**config.mk**
```make
export PLATFORM = ihp-sg13g2
export DESIGN_NAME = uart_rx
export DESIGN_NICKNAME = d
export VERILOG_FILES = /design/src/rtl/uart_rx.sv
export SDC_FILE = /design/constraint.sdc
export NUM_CORES = 1
export LEC_CHECK = 0
export BUFFER_PORTS_ARGS = -buffer_cell sg13g2_buf_4
export CELL_PAD_IN_SITES_DETAIL_PLACEMENT = 0
export CELL_PAD_IN_SITES_GLOBAL_PLACEMENT = 2
export CORE_ASPECT_RATIO = 1.4
export CORE_UTILIZATION = 37
export CTS_BUF_LIST = sg13g2_buf_8
export CTS_CLUSTER_SIZE = 6
export DETAILED_ROUTE_END_ITERATION = 8
export PLACE_DENSITY_LB_ADDON = 0.1
export REMOVE_ABC_BUFFERS = 1
export SYNTH_ARGS = -nofsm -noshare
export SYNTH_HDL_FRONTEND = slang
export SYNTH_SLANG_ARGS = --single-unit
```
**constraint.sdc**
```tcl
create_clock -name clk -period 1.1 [get_ports clk]
set_input_delay 0.11 -clock clk [delete_from_list [all_inputs] [get_ports clk]]
set_output_delay 0.11 -clock clk [all_outputs]
set_load 0.01 [all_outputs]
```
**src/rtl/uart_rx.sv**
```systemverilog
// rtl/uart_rx.sv - 8N1 UART receiver with mid-bit sampling and one-deep holding register
module uart_rx #(
  parameter int FULL_ETU = 434,
  parameter int HALF_ETU = FULL_ETU / 2
) (
  input  logic       clk,
  input  logic       rst,
  input  logic       din,
  output logic [7:0] data,
  output logic       valid,
  input  logic       ack,
  output logic       frame_err,
  output logic       overrun,
  output logic       busy
);

  localparam logic [2:0] S_IDLE      = 3'd0;
  localparam logic [2:0] S_START     = 3'd1;
  localparam logic [2:0] S_DATA      = 3'd2;
  localparam logic [2:0] S_STOP      = 3'd3;
  localparam logic [2:0] S_WAIT_HIGH = 3'd4;

  localparam logic [8:0] C_FULL = 9'(FULL_ETU);
  localparam logic [8:0] C_HALF = 9'(HALF_ETU);

  logic       r_sync1;
  logic       r_sync2;
  logic [2:0] r_state;
  logic [8:0] r_etu_cnt;
  logic [2:0] r_bit_cnt;
  logic [7:0] r_shreg;
  logic [7:0] r_data;
  logic       r_valid;
  logic       r_frame_err;
  logic       r_overrun;

  logic w_din_s;
  logic w_full;
  logic w_half;
  logic w_stop_pt;
  logic w_complete;
  logic w_bad_stop;

  assign w_din_s    = r_sync2;
  assign w_full     = (r_etu_cnt == C_FULL);
  assign w_half     = (r_etu_cnt == C_HALF);
  assign w_stop_pt  = (r_state == S_STOP) && w_full;
  assign w_complete = w_stop_pt && w_din_s;
  assign w_bad_stop = w_stop_pt && !w_din_s;

  assign data      = r_data;
  assign valid     = r_valid;
  assign frame_err = r_frame_err;
  assign overrun   = r_overrun;
  assign busy      = (r_state != S_IDLE);

  // Two-flop synchronizer for the asynchronous line; idles high out of reset.
  always_ff @(posedge clk) begin
    if (rst) begin
      r_sync1 <= 1'b1;
      r_sync2 <= 1'b1;
    end else begin
      r_sync1 <= din;
      r_sync2 <= r_sync1;
    end
  end

  // Deframing FSM; the ETU counter restarts on every transition and sample point.
  always_ff @(posedge clk) begin
    if (rst) begin
      r_state   <= S_IDLE;
      r_etu_cnt <= 9'd0;
      r_bit_cnt <= 3'd0;
      r_shreg   <= 8'h00;
    end else begin
      r_etu_cnt <= r_etu_cnt + 9'd1;
      case (r_state)
        S_IDLE: begin
          if (!w_din_s) begin
            r_state   <= S_START;
            r_etu_cnt <= 9'd0;
          end
        end
        S_START: begin
          if (w_half) begin
            r_etu_cnt <= 9'd0;
            r_bit_cnt <= 3'd0;
            r_state   <= w_din_s ? S_IDLE : S_DATA;
          end
        end
        S_DATA: begin
          if (w_full) begin
            r_etu_cnt <= 9'd0;
            r_shreg   <= {w_din_s, r_shreg[7:1]};
            r_bit_cnt <= r_bit_cnt + 3'd1;
            if (r_bit_cnt == 3'd7) begin
              r_state <= S_STOP;
            end
          end
        end
        S_STOP: begin
          if (w_full) begin
            r_etu_cnt <= 9'd0;
            r_state   <= w_din_s ? S_IDLE : S_WAIT_HIGH;
          end
        end
        S_WAIT_HIGH: begin
          if (w_din_s) begin
            r_etu_cnt <= 9'd0;
            r_state   <= S_IDLE;
          end
        end
        default: begin
          r_etu_cnt <= 9'd0;
          r_state   <= S_IDLE;
        end
      endcase
    end
  end

  // Holding register and error pulses; an ack in the completion cycle frees room for the new byte.
  always_ff @(posedge clk) begin
    if (rst) begin
      r_data      <= 8'h00;
      r_valid     <= 1'b0;
      r_frame_err <= 1'b0;
      r_overrun   <= 1'b0;
    end else begin
      r_frame_err <= w_bad_stop;
      r_overrun   <= 1'b0;
      if (w_complete) begin
        if (!r_valid || ack) begin
          r_data  <= r_shreg;
          r_valid <= 1'b1;
        end else begin
          r_overrun <= 1'b1;
        end
      end else if (ack) begin
        r_valid <= 1'b0;
      end
    end
  end

endmodule

```
==> flow_summary.json, run 1 <==
{
  "status": "finished with violations",
  "violations": "setup timing",
  "fin_skew_ns": 0.00334,
  "yosys.cell_count.top_type": "dfrbpq_1",
  "vias_per_cell": 5.18,
  "dieArea_um2": 16900,
  "synth_ff_type": "dfrbpq_1",
  "path_cells": "nand3b_1, nor4_2, buf_1, and4_1, buf_8, nand2_2, a21oi_2",
  "grt_max_degree": 9,
  "nNetsFinal": 297,
  "use_metal3_pct": 6.86,
  "slowest_delay_ns": 0.19,
  "layout-drive-gt1-share_pct": 32.2,
  "ant_nets": 0,
  "grt_antenna_before_repair": 0,
  "powerDensity_nw_per_um2": 639,
  "cts_tree": "built",
  "r2r_end": "data[5]",
  "wirelength_um": 6050,
  "worstMarginPinSlew_ns": 0.235,
  "synth-warning-count": 1,
  "yosys.area_share.simple_pct": 28.4,
  "cts_buffers": 9,
  "finalSetupViolations": 20,
  "synthMuxAreaShare_pct": 0,
  "die_w_um": 115,
  "maxSlewHeadroom_pct": 90.6,
  "dp_worst_setup_slack_ns": -0.0769,
  "place.gp.congestion": 0.436,
  "worstSetupPathType": "register to register",
  "p_int_uw": 2430,
  "drc": 0,
  "p_seq_share_pct": 62.6,
  "endpoint": "data[5]",
  "drv_fanout": 0,
  "max-cap-violations": 0,
  "grt_use_total_pct": 5.26,
  "r2r_start": "r_etu_cnt[2]",
  "synthXorXnorAreaFrac_pct": 4.39,
  "grt_pass1_wl_um": 9530,
  "yosysUniqueCellTypes": 32,
  "seq_area_frac_synth_pct": 53.4,
  "diodes": 0,
  "metal4_length_um": 183,
  "wirelength_metal2_um": 3840,
  "required_ns": 1.14,
  "hpwl_um": 4480,
  "reg2reg_depth": 7,
  "ys_ff_latch": 36,
  "p_switching_uw": 428,
  "fmax_ghz": 0.864,
  "clock_tree.root_cell": "buf_8",
  "yosysTopAreaCell": "dfrbpq_1",
  "synth_compound_area_share_pct": 10.0,
  "cp-startpoint": "r_etu_cnt[2]",
  "overflow": 0,
  "leakage_uw": 0.280,
  "io_buffer_count": 15,
  "die_h_um": 147,
  "path_clk_slew_ns": 0.03,
  "path_max_fanout": 8,
  "peakVddDrop_uv": 4140,
  "r2r_setup_slack_ns": -0.06,
  "critPathArrivalTime_ns": 1.20,
  "clockPowerShare_pct": 33.9,
  "utilization_pct": 51.6,
  "use_metal2_pct": 14.9,
  "slowest_stage": "nor4_2",
  "comb_power_share_pct": 3.6,
  "hold_path_class": "primary input to register",
  "drv_slew": 0,
  "netlist_instances": 194,
  "avgSynthCellArea_um2": 17.0,
  "worst_setup_path_end_kind": "register",
  "grt_pass1_vias": 1556,
  "cts.path.max_buffers": 2,
  "clk_latency_ns": 0.17,
  "vias": 1528,
  "p_sw_share_pct": 15.0,
  "fin_crit_ns": 1.16,
  "busiest_layer": "Metal2",
  "wl_metal3_um": 2010,
  "synth_comb_area_leader": "simple AND/OR/NAND/NOR gates",
  "synth.cell_area_um2": 3300,
  "core_um2": 8680,
  "final.setup.worst_slack_ns": -0.0578,
  "synth_top_area_share_pct": 53.4,
  "area_growth_pct": 35.5,
  "synthTopCellsByArea": "dfrbpq_1, nand2_1, a21oi_1, a21oi_2, nand2_2",
  "start_util_pct": 38.1,
  "dr.first_iter.drc_count": 58,
  "critPathLaunchType": "register",
  "hold_violations": 0,
  "grt_util_metal4_pct": 0,
  "final_min_period_over_clock_period_pct": 105,
  "synthTopCellsByCount": "dfrbpq_1, nand2_1, nor2_1",
  "num-fill-cells": 535,
  "taps": 0,
  "drt_first_pass_iters": 4,
  "cts_hold_buf": 0,
  "rsz0062_at_grt": "yes",
  "rows": 29,
  "clock_sinks": 36,
  "htreeDepth": 3,
  "wire_per_inst_um": 20.5,
  "io_pins": 16
}
==> how the worst min path moves through the flow <==
stage | cells past startpoint | end | startpoint
2_1_floorplan | 1 | data[0] | rst
3_3_place_gp | 1 | r_sync2 | r_sync1
3_5_place_dp | 1 | r_sync2 | r_sync1
4_1_cts | 2 | r_sync1 | din
5_1_grt | 2 | r_sync1 | din
6_report | 2 | r_sync1 | din
==> cell type report <==
class / instances / area, um^2 / area share, %
clock buffer: 9 / 212 / 4.74
inverter: 3 / 16.3 / 0.365
tie: 36 / 261 / 5.84
sequential: 36 / 1760 / 39.4
timing repair buffer: 63 / 621 / 13.9
multi-input combinational: 144 / 1580 / 35.3
clock inverter: 4 / 21.8 / 0.486
==> logic make-up after synthesis <==
kind of cell / Yosys count
compound gates: 31
xor+xnor: 10
buf+inv: 13
flops: 36
other cells: 1
simple gates: 103
==> per-layer routing <==
| layer | share of wire, % | up-vias |
|---|---|---|
| Metal1 | - | 844 |
| Metal4 | 3.0 | 3 |
| Metal3 | 33 | 26 |
| Metal2 | 63 | 655 |
| Metal5 | 0.26 | - |
==> power by group through the flow <==
| stage | logic (uW) | registers [uW] | clock network [uW] |
|---|---|---|---|
| 6_report | 103 | 1790 | 969 |
| 5_1_grt | 116 | 1790 | 1060 |
| 3_5_place_dp | 94.3 | 1810 | 0 |
| 4_1_cts | 97.2 | 1790 | 1000 |
| 3_3_place_gp | 92.8 | 1800 | 0 |
| 2_1_floorplan | 44.7 | 1810 | 0 |
==> layout by cell type (no fill, tap or decap), types with 3 or more instances in the layout <==
master / count
a21oi_1: 6
a21oi_2: 16
and2_1: 4
buf_1: 37
buf_2: 8
buf_4: 16
buf_8: 11
dfrbpq_1: 36
inv_1: 7
nand2_1: 10
nand2_2: 32
nand2b_1: 8
nand3_1: 6
nor2_1: 13
nor3_1: 3
o21ai_1: 6
or2_1: 4
tiehi: 36
xnor2_1: 5
xor2_1: 5
==> critical path, delay by kind of cell, from the launching register on <==
kind	cells	cell delay, ns
compound gates	1	0.07
buf+inv	2	0.21
simple gates	4	0.58
flops	1	0.17
==> registers in the layout (all words and copies together) (netlist names), 3 cells and up <==
signal / cells
r_shreg: 8
r_bit_cnt: 3
r_etu_cnt: 9
r_state: 3
data: 8
==> per-stage QoR <==
stage / area (um^2) / total power (uW) / hold slack (ns) / setup TNS (ns) / std cells
after floorplan: 3460 / 1850 / 0.160 / -1.76 / 219
after global placement: 3950 / 1900 / 0.275 / -0.604 / 268
after detailed placement: 3950 / 1900 / 0.278 / -0.628 / 268
after CTS: 4360 / 2890 / 0.104 / -0.222 / 291
after global routing: 4480 / 2970 / 0.106 / -2.93 / 295
final: 4480 / 2860 / 0.117 / -0.680 / 295
==> timing repair <==
action,4_1_cts,5_1_grt
gates resized for setup,25,19
hold endpoints to repair,0,0
endpoints found under the setup margin,15,31
setup buffers,10,6
pin swaps,8,22
Power figures use the tool's default switching activity.
==> run 2, diff against run 1 <==
--- a/config.mk
+++ b/config.mk
@@ -13,6 +13,7 @@
 export CTS_BUF_LIST = sg13g2_buf_8
 export CTS_CLUSTER_SIZE = 6
 export DETAILED_ROUTE_END_ITERATION = 8
+export MAX_ROUTING_LAYER = Metal4
 export PLACE_DENSITY_LB_ADDON = 0.1
 export REMOVE_ABC_BUFFERS = 1
 export SYNTH_ARGS = -nofsm -noshare
==> flow_summary.json, run 2 (synthesis gave the netlist of run 1 again) <==
{
  "rows": 29,
  "worstHoldStart": "din",
  "cts_buffers": 9,
  "status": "finished with violations",
  "r2r_end": "data[5]",
  "hold_path_class": "primary input to register",
  "final_min_period_over_clock_period_pct": 106,
  "layout-drive-gt1-share_pct": 32.2,
  "grt_pass1_wl_um": 9550,
  "final.setup.worst_slack_ns": -0.0688,
  "drv_fanout": 0,
  "clk_latency_ns": 0.17,
  "hpwl_um": 4480,
  "grt_pass1_vias": 1564,
  "rsz0062_at_grt": "yes",
  "grt_max_degree": 9,
  "taps": 0,
  "worst_setup_path_end_kind": "register",
  "r2r_start": "r_etu_cnt[2]",
  "cts_tree": "built",
  "timing.hold.ws_ns": 0.117,
  "clock_sinks": 36,
  "peakVddDrop_uv": 4170,
  "metal4_length_um": 113,
  "overflow": 0,
  "r2r_setup_slack_ns": -0.07,
  "min_to": "r_sync1",
  "htreeDepth": 3,
  "area_growth_pct": 35.5,
  "io_buffer_count": 15,
  "worstSetupPathType": "register to register",
  "critPathArrivalTime_ns": 1.21,
  "wl_metal3_um": 2050,
  "cts_hold_buf": 0,
  "cts.path.max_buffers": 2,
  "reg2reg_depth": 7,
  "place.gp.congestion": 0.533,
  "wire_per_inst_um": 20.6,
  "vias_per_cell": 5.14,
  "required_ns": 1.15,
  "worstMarginPinSlew_ns": 0.237,
  "mostFrequentLayoutCell": "buf_1",
  "diodes": 0,
  "regMostFlops": "r_etu_cnt",
  "path_max_fanout": 8,
  "largest_reg_flops": 9,
  "fin_skew_ns": 0.00379,
  "grt_use_total_pct": 7.21,
  "grt_antenna_before_repair": 0,
  "critPathLaunchType": "register",
  "dieArea_um2": 16900,
  "finalSetupViolations": 23,
  "die_w_um": 115,
  "fin_crit_ns": 1.17,
  "utilization_pct": 51.6,
  "vias": 1517,
  "io_pins": 16,
  "min_path_cells": 2,
  "powerDensity_nw_per_um2": 640,
  "layout_common_cells": "buf_1, dfrbpq_1, tiehi, nand2_2",
  "drc": 0,
  "violations": "setup timing",
  "wirelength_metal2_um": 3920,
  "drt_first_pass_iters": 4,
  "wirelength_um": 6080,
  "path_clk_slew_ns": 0.03,
  "ant_nets": 0,
  "hold_violations": 0,
  "dp_worst_setup_slack_ns": -0.0769,
  "core_um2": 8680,
  "fmax_ghz": 0.856,
  "maxSlewHeadroom_pct": 90.6,
  "dr.first_iter.drc_count": 75,
  "max-cap-violations": 0,
  "nNetsFinal": 297,
  "drv_slew": 0,
  "leakage_uw": 0.280,
  "total_power_uw": 2860,
  "start_util_pct": 38.1,
  "die_h_um": 147,
  "clock_tree.root_cell": "buf_8"
}
==> run 2: cell counts in the layout (fill, tap and decap cells not counted) <==
Identical to the previous run, type by type.
==> run 2: power by group <==
group	total (uW)	internal, uW	switching (uW)
sequential	1790	1780	6.68
combinational	104	39.3	64.2
clock	971	610	360
==> run 2: area by class of cell <==
cell class | count | area [um^2]
clock buffers | 9 | 212
clock inverters | 4 | 21.8
fillers | 535 | 4210
inverters | 3 | 16.3
multi-input cells | 144 | 1580
flip-flops and latches | 36 | 1760
tie cells | 36 | 261
repair buffers | 63 | 621
==> run 2: timing repair <==
action,CTS,global route
setup buffers,10,6
gates resized for setup,25,19
pin swaps,8,22
setup endpoints to repair,15,31
==> run 2: worst max-delay path by stage <==
stage	from	end	slack (ns)	cells past startpoint
6_report	r_etu_cnt[2]	data[5]	-0.07	7
5_1_grt	r_etu_cnt[7]	r_bit_cnt[1]	-0.16	7
4_1_cts	r_etu_cnt[2]	r_shreg[0]	-0.04	6
3_5_place_dp	r_etu_cnt[2]	r_shreg[7]	-0.08	6
3_3_place_gp	r_etu_cnt[0]	r_shreg[7]	-0.09	6
2_1_floorplan	r_etu_cnt[4]	data[0]	-0.19	5
==> run 2: through the flow <==
step | instance area [um^2] | std cells | TNS [ns]
4_1_cts | 4360 | 291 | -0.222
5_1_grt | 4480 | 295 | -2.94
2_1_floorplan | 3460 | 219 | -1.76
3_3_place_gp | 3950 | 268 | -0.604
3_5_place_dp | 3950 | 268 | -0.628
6_report | 4480 | 295 | -0.926
==> run 2: worst max-delay path, cell delays in order, from the launching register on <==
cell and delay, ns:
dfrbpq_1 0.17, nand3b_1 0.17, nor4_2 0.19, buf_1 0.11, and4_1 0.17, buf_8 0.10, nand2_2 0.06, a21oi_2 0.07
==> run 2: routing by layer <==
layer   global-route usage, %  part of all wire, %  up-vias
Metal1                      -                    -      844
Metal2                   14.9                   64      652
Metal3                   6.86                   34       21
Metal4                      0                  1.9        0
Metal5                      -                    0        -
==> run 3, diff against run 2 <==
==> constraint.sdc (replaced) <==
create_clock -name clk -period 1.1 [get_ports clk]
set_input_delay 0.22 -clock clk [delete_from_list [all_inputs] [get_ports clk]]
set_output_delay 0.22 -clock clk [all_outputs]
set_load 0.01 [all_outputs]
==> flow_summary.json, run 3 (synthesis gave the netlist of run 1 again) <==
{
  "status": "finished with violations",
  "violations": "setup timing",
  "grt_pass1_vias": 1527,
  "wirelength_um": 5790,
  "taps": 0,
  "drt_first_pass_iters": 4,
  "drv_slew": 0,
  "cp-startpoint": "r_etu_cnt[2]",
  "die_h_um": 147,
  "peakVddDrop_uv": 6910,
  "final.setup.worst_slack_ns": -0.0449,
  "layout_common_cells": "tiehi, dfrbpq_1, buf_1, nand2_1, nand2_2",
  "seqCellArea_um2": 1770,
  "p_seq_share_pct": 62.3,
  "top_layer": "Metal4",
  "hold_path_class": "primary input to register",
  "p_int_uw": 2440,
  "drc": 0,
  "clk_latency_ns": 0.17,
  "wl_metal3_um": 2000,
  "total_power_uw": 2880,
  "p_switching_uw": 437,
  "dp.cells": 268,
  "path_clk_slew_ns": 0.03,
  "vias": 1503,
  "rows": 29,
  "fmax_ghz": 0.873,
  "maxSlewHeadroom_pct": 93.0,
  "fin_skew_ns": 0.00448,
  "wire_per_inst_um": 20.0,
  "worstHoldStart": "din",
  "clockPowerShare_pct": 34.0,
  "max-cap-violations": 0,
  "io_buffer_count": 15,
  "leakage_uw": 0.289,
  "metal4_length_um": 94,
  "diodes": 0,
  "cts_hold_buf": 0,
  "grt_antenna_before_repair": 0,
  "layout.cells.non_filler": 290,
  "finalSetupViolations": 15,
  "p_sw_share_pct": 15.2,
  "critPathArrivalTime_ns": 1.19,
  "grt_max_degree": 9,
  "regMostFlops": "r_etu_cnt",
  "start_util_pct": 38.1,
  "nNetsFinal": 292,
  "required_ns": 1.14,
  "utilization_pct": 50.6,
  "powerDensity_nw_per_um2": 655,
  "die_w_um": 115,
  "io_pins": 16,
  "num-fill-cells": 522,
  "area_growth_pct": 32.9,
  "core_um2": 8680,
  "timing.hold.ws_ns": 0.228,
  "drv_fanout": 0,
  "path_max_fanout": 8,
  "cts.path.max_buffers": 2,
  "rsz0062_at_grt": "yes",
  "grt_use_total_pct": 7.05,
  "hold_violations": 0,
  "final_area_um2": 4390,
  "htreeDepth": 3,
  "placed_area_um2": 3960,
  "layout-drive-gt1-share_pct": 30.0,
  "worst_setup_path_end_kind": "register",
  "fin_crit_ns": 1.14,
  "critPathLaunchType": "register",
  "hpwl_um": 4440,
  "dieArea_um2": 16900,
  "overflow": 0,
  "place.gp.congestion": 0.533,
  "final_min_period_over_clock_period_pct": 104,
  "wirelength_metal2_um": 3700,
  "r2r_start": "r_etu_cnt[2]",
  "ant_nets": 0,
  "worstSetupPathType": "register to register",
  "dr.first_iter.drc_count": 95,
  "comb_power_share_pct": 3.7,
  "mostFrequentLayoutCell": "tiehi",
  "worstMarginPinSlew_ns": 0.176,
  "grt_pass1_wl_um": 9320,
  "cts_tree": "built",
  "clock_tree.root_cell": "buf_8",
  "clock_sinks": 36,
  "vias_per_cell": 5.18,
  "multi_input_area_um2": 1520,
  "cts_buffers": 9,
  "largest_reg_flops": 9
}
run 3: metal layers:
layer | global-route usage (%) | vias up
Metal1 | - | 834
Metal3 | 6.73 | 23
Metal2 | 14.5 | 646
Metal5 | - | -
Metal4 | 0 | 0
run 3: final timing paths:
kind | endpoint | slack (ns) | cells past startpoint
max reg2reg | data[1] | -0.04 | 7
max | data[1] | -0.04 | 7
min reg2reg | r_sync2 | 0.28 | 1
min | r_sync1 | 0.23 | 2
run 3: worst max-delay path, stage by stage (launching register included):
cell and delay (ns):
dfrbpq_1 0.17, nand3b_1 0.15, nor4_2 0.18, buf_1 0.12
and4_1 0.16, buf_8 0.10, nand2_2 0.06, a21oi_2 0.07
run 3: final cells by class:
type	instances	share of cell area, %
Sequential cell	36	40.3
Tie cell	36	5.95
Clock inverter	4	0.496
Multi-Input combinational cell	144	34.5
Inverter	3	0.372
Timing Repair Buffer	58	13.5
Clock buffer	9	4.83
run 3: timing repair:
action	CTS	global route
pin swaps	7	26
hold endpoints to repair	0	0
resized for setup	7	27
setup buffers	3	6
setup endpoints to repair	14	32
run 3: power groups by stage:
stage / Combinational (uW) / Clock [uW] / Sequential (uW)
6_report: 107 / 977 / 1790
5_1_grt: 120 / 1050 / 1790
4_1_cts: 100 / 1000 / 1790
3_5_place_dp: 94.7 / 0 / 1810
3_3_place_gp: 93.4 / 0 / 1800
2_1_floorplan: 44.7 / 0 / 1810
run 3: through the flow:
step / worst slack, ns / TNS (ns)
final: -0.0449 / -0.233
after global routing: -0.122 / -2.23
after CTS: -0.0297 / -0.209
after detailed placement: -0.0768 / -0.596
after global placement: -0.0821 / -0.575
after floorplan: -0.194 / -1.76
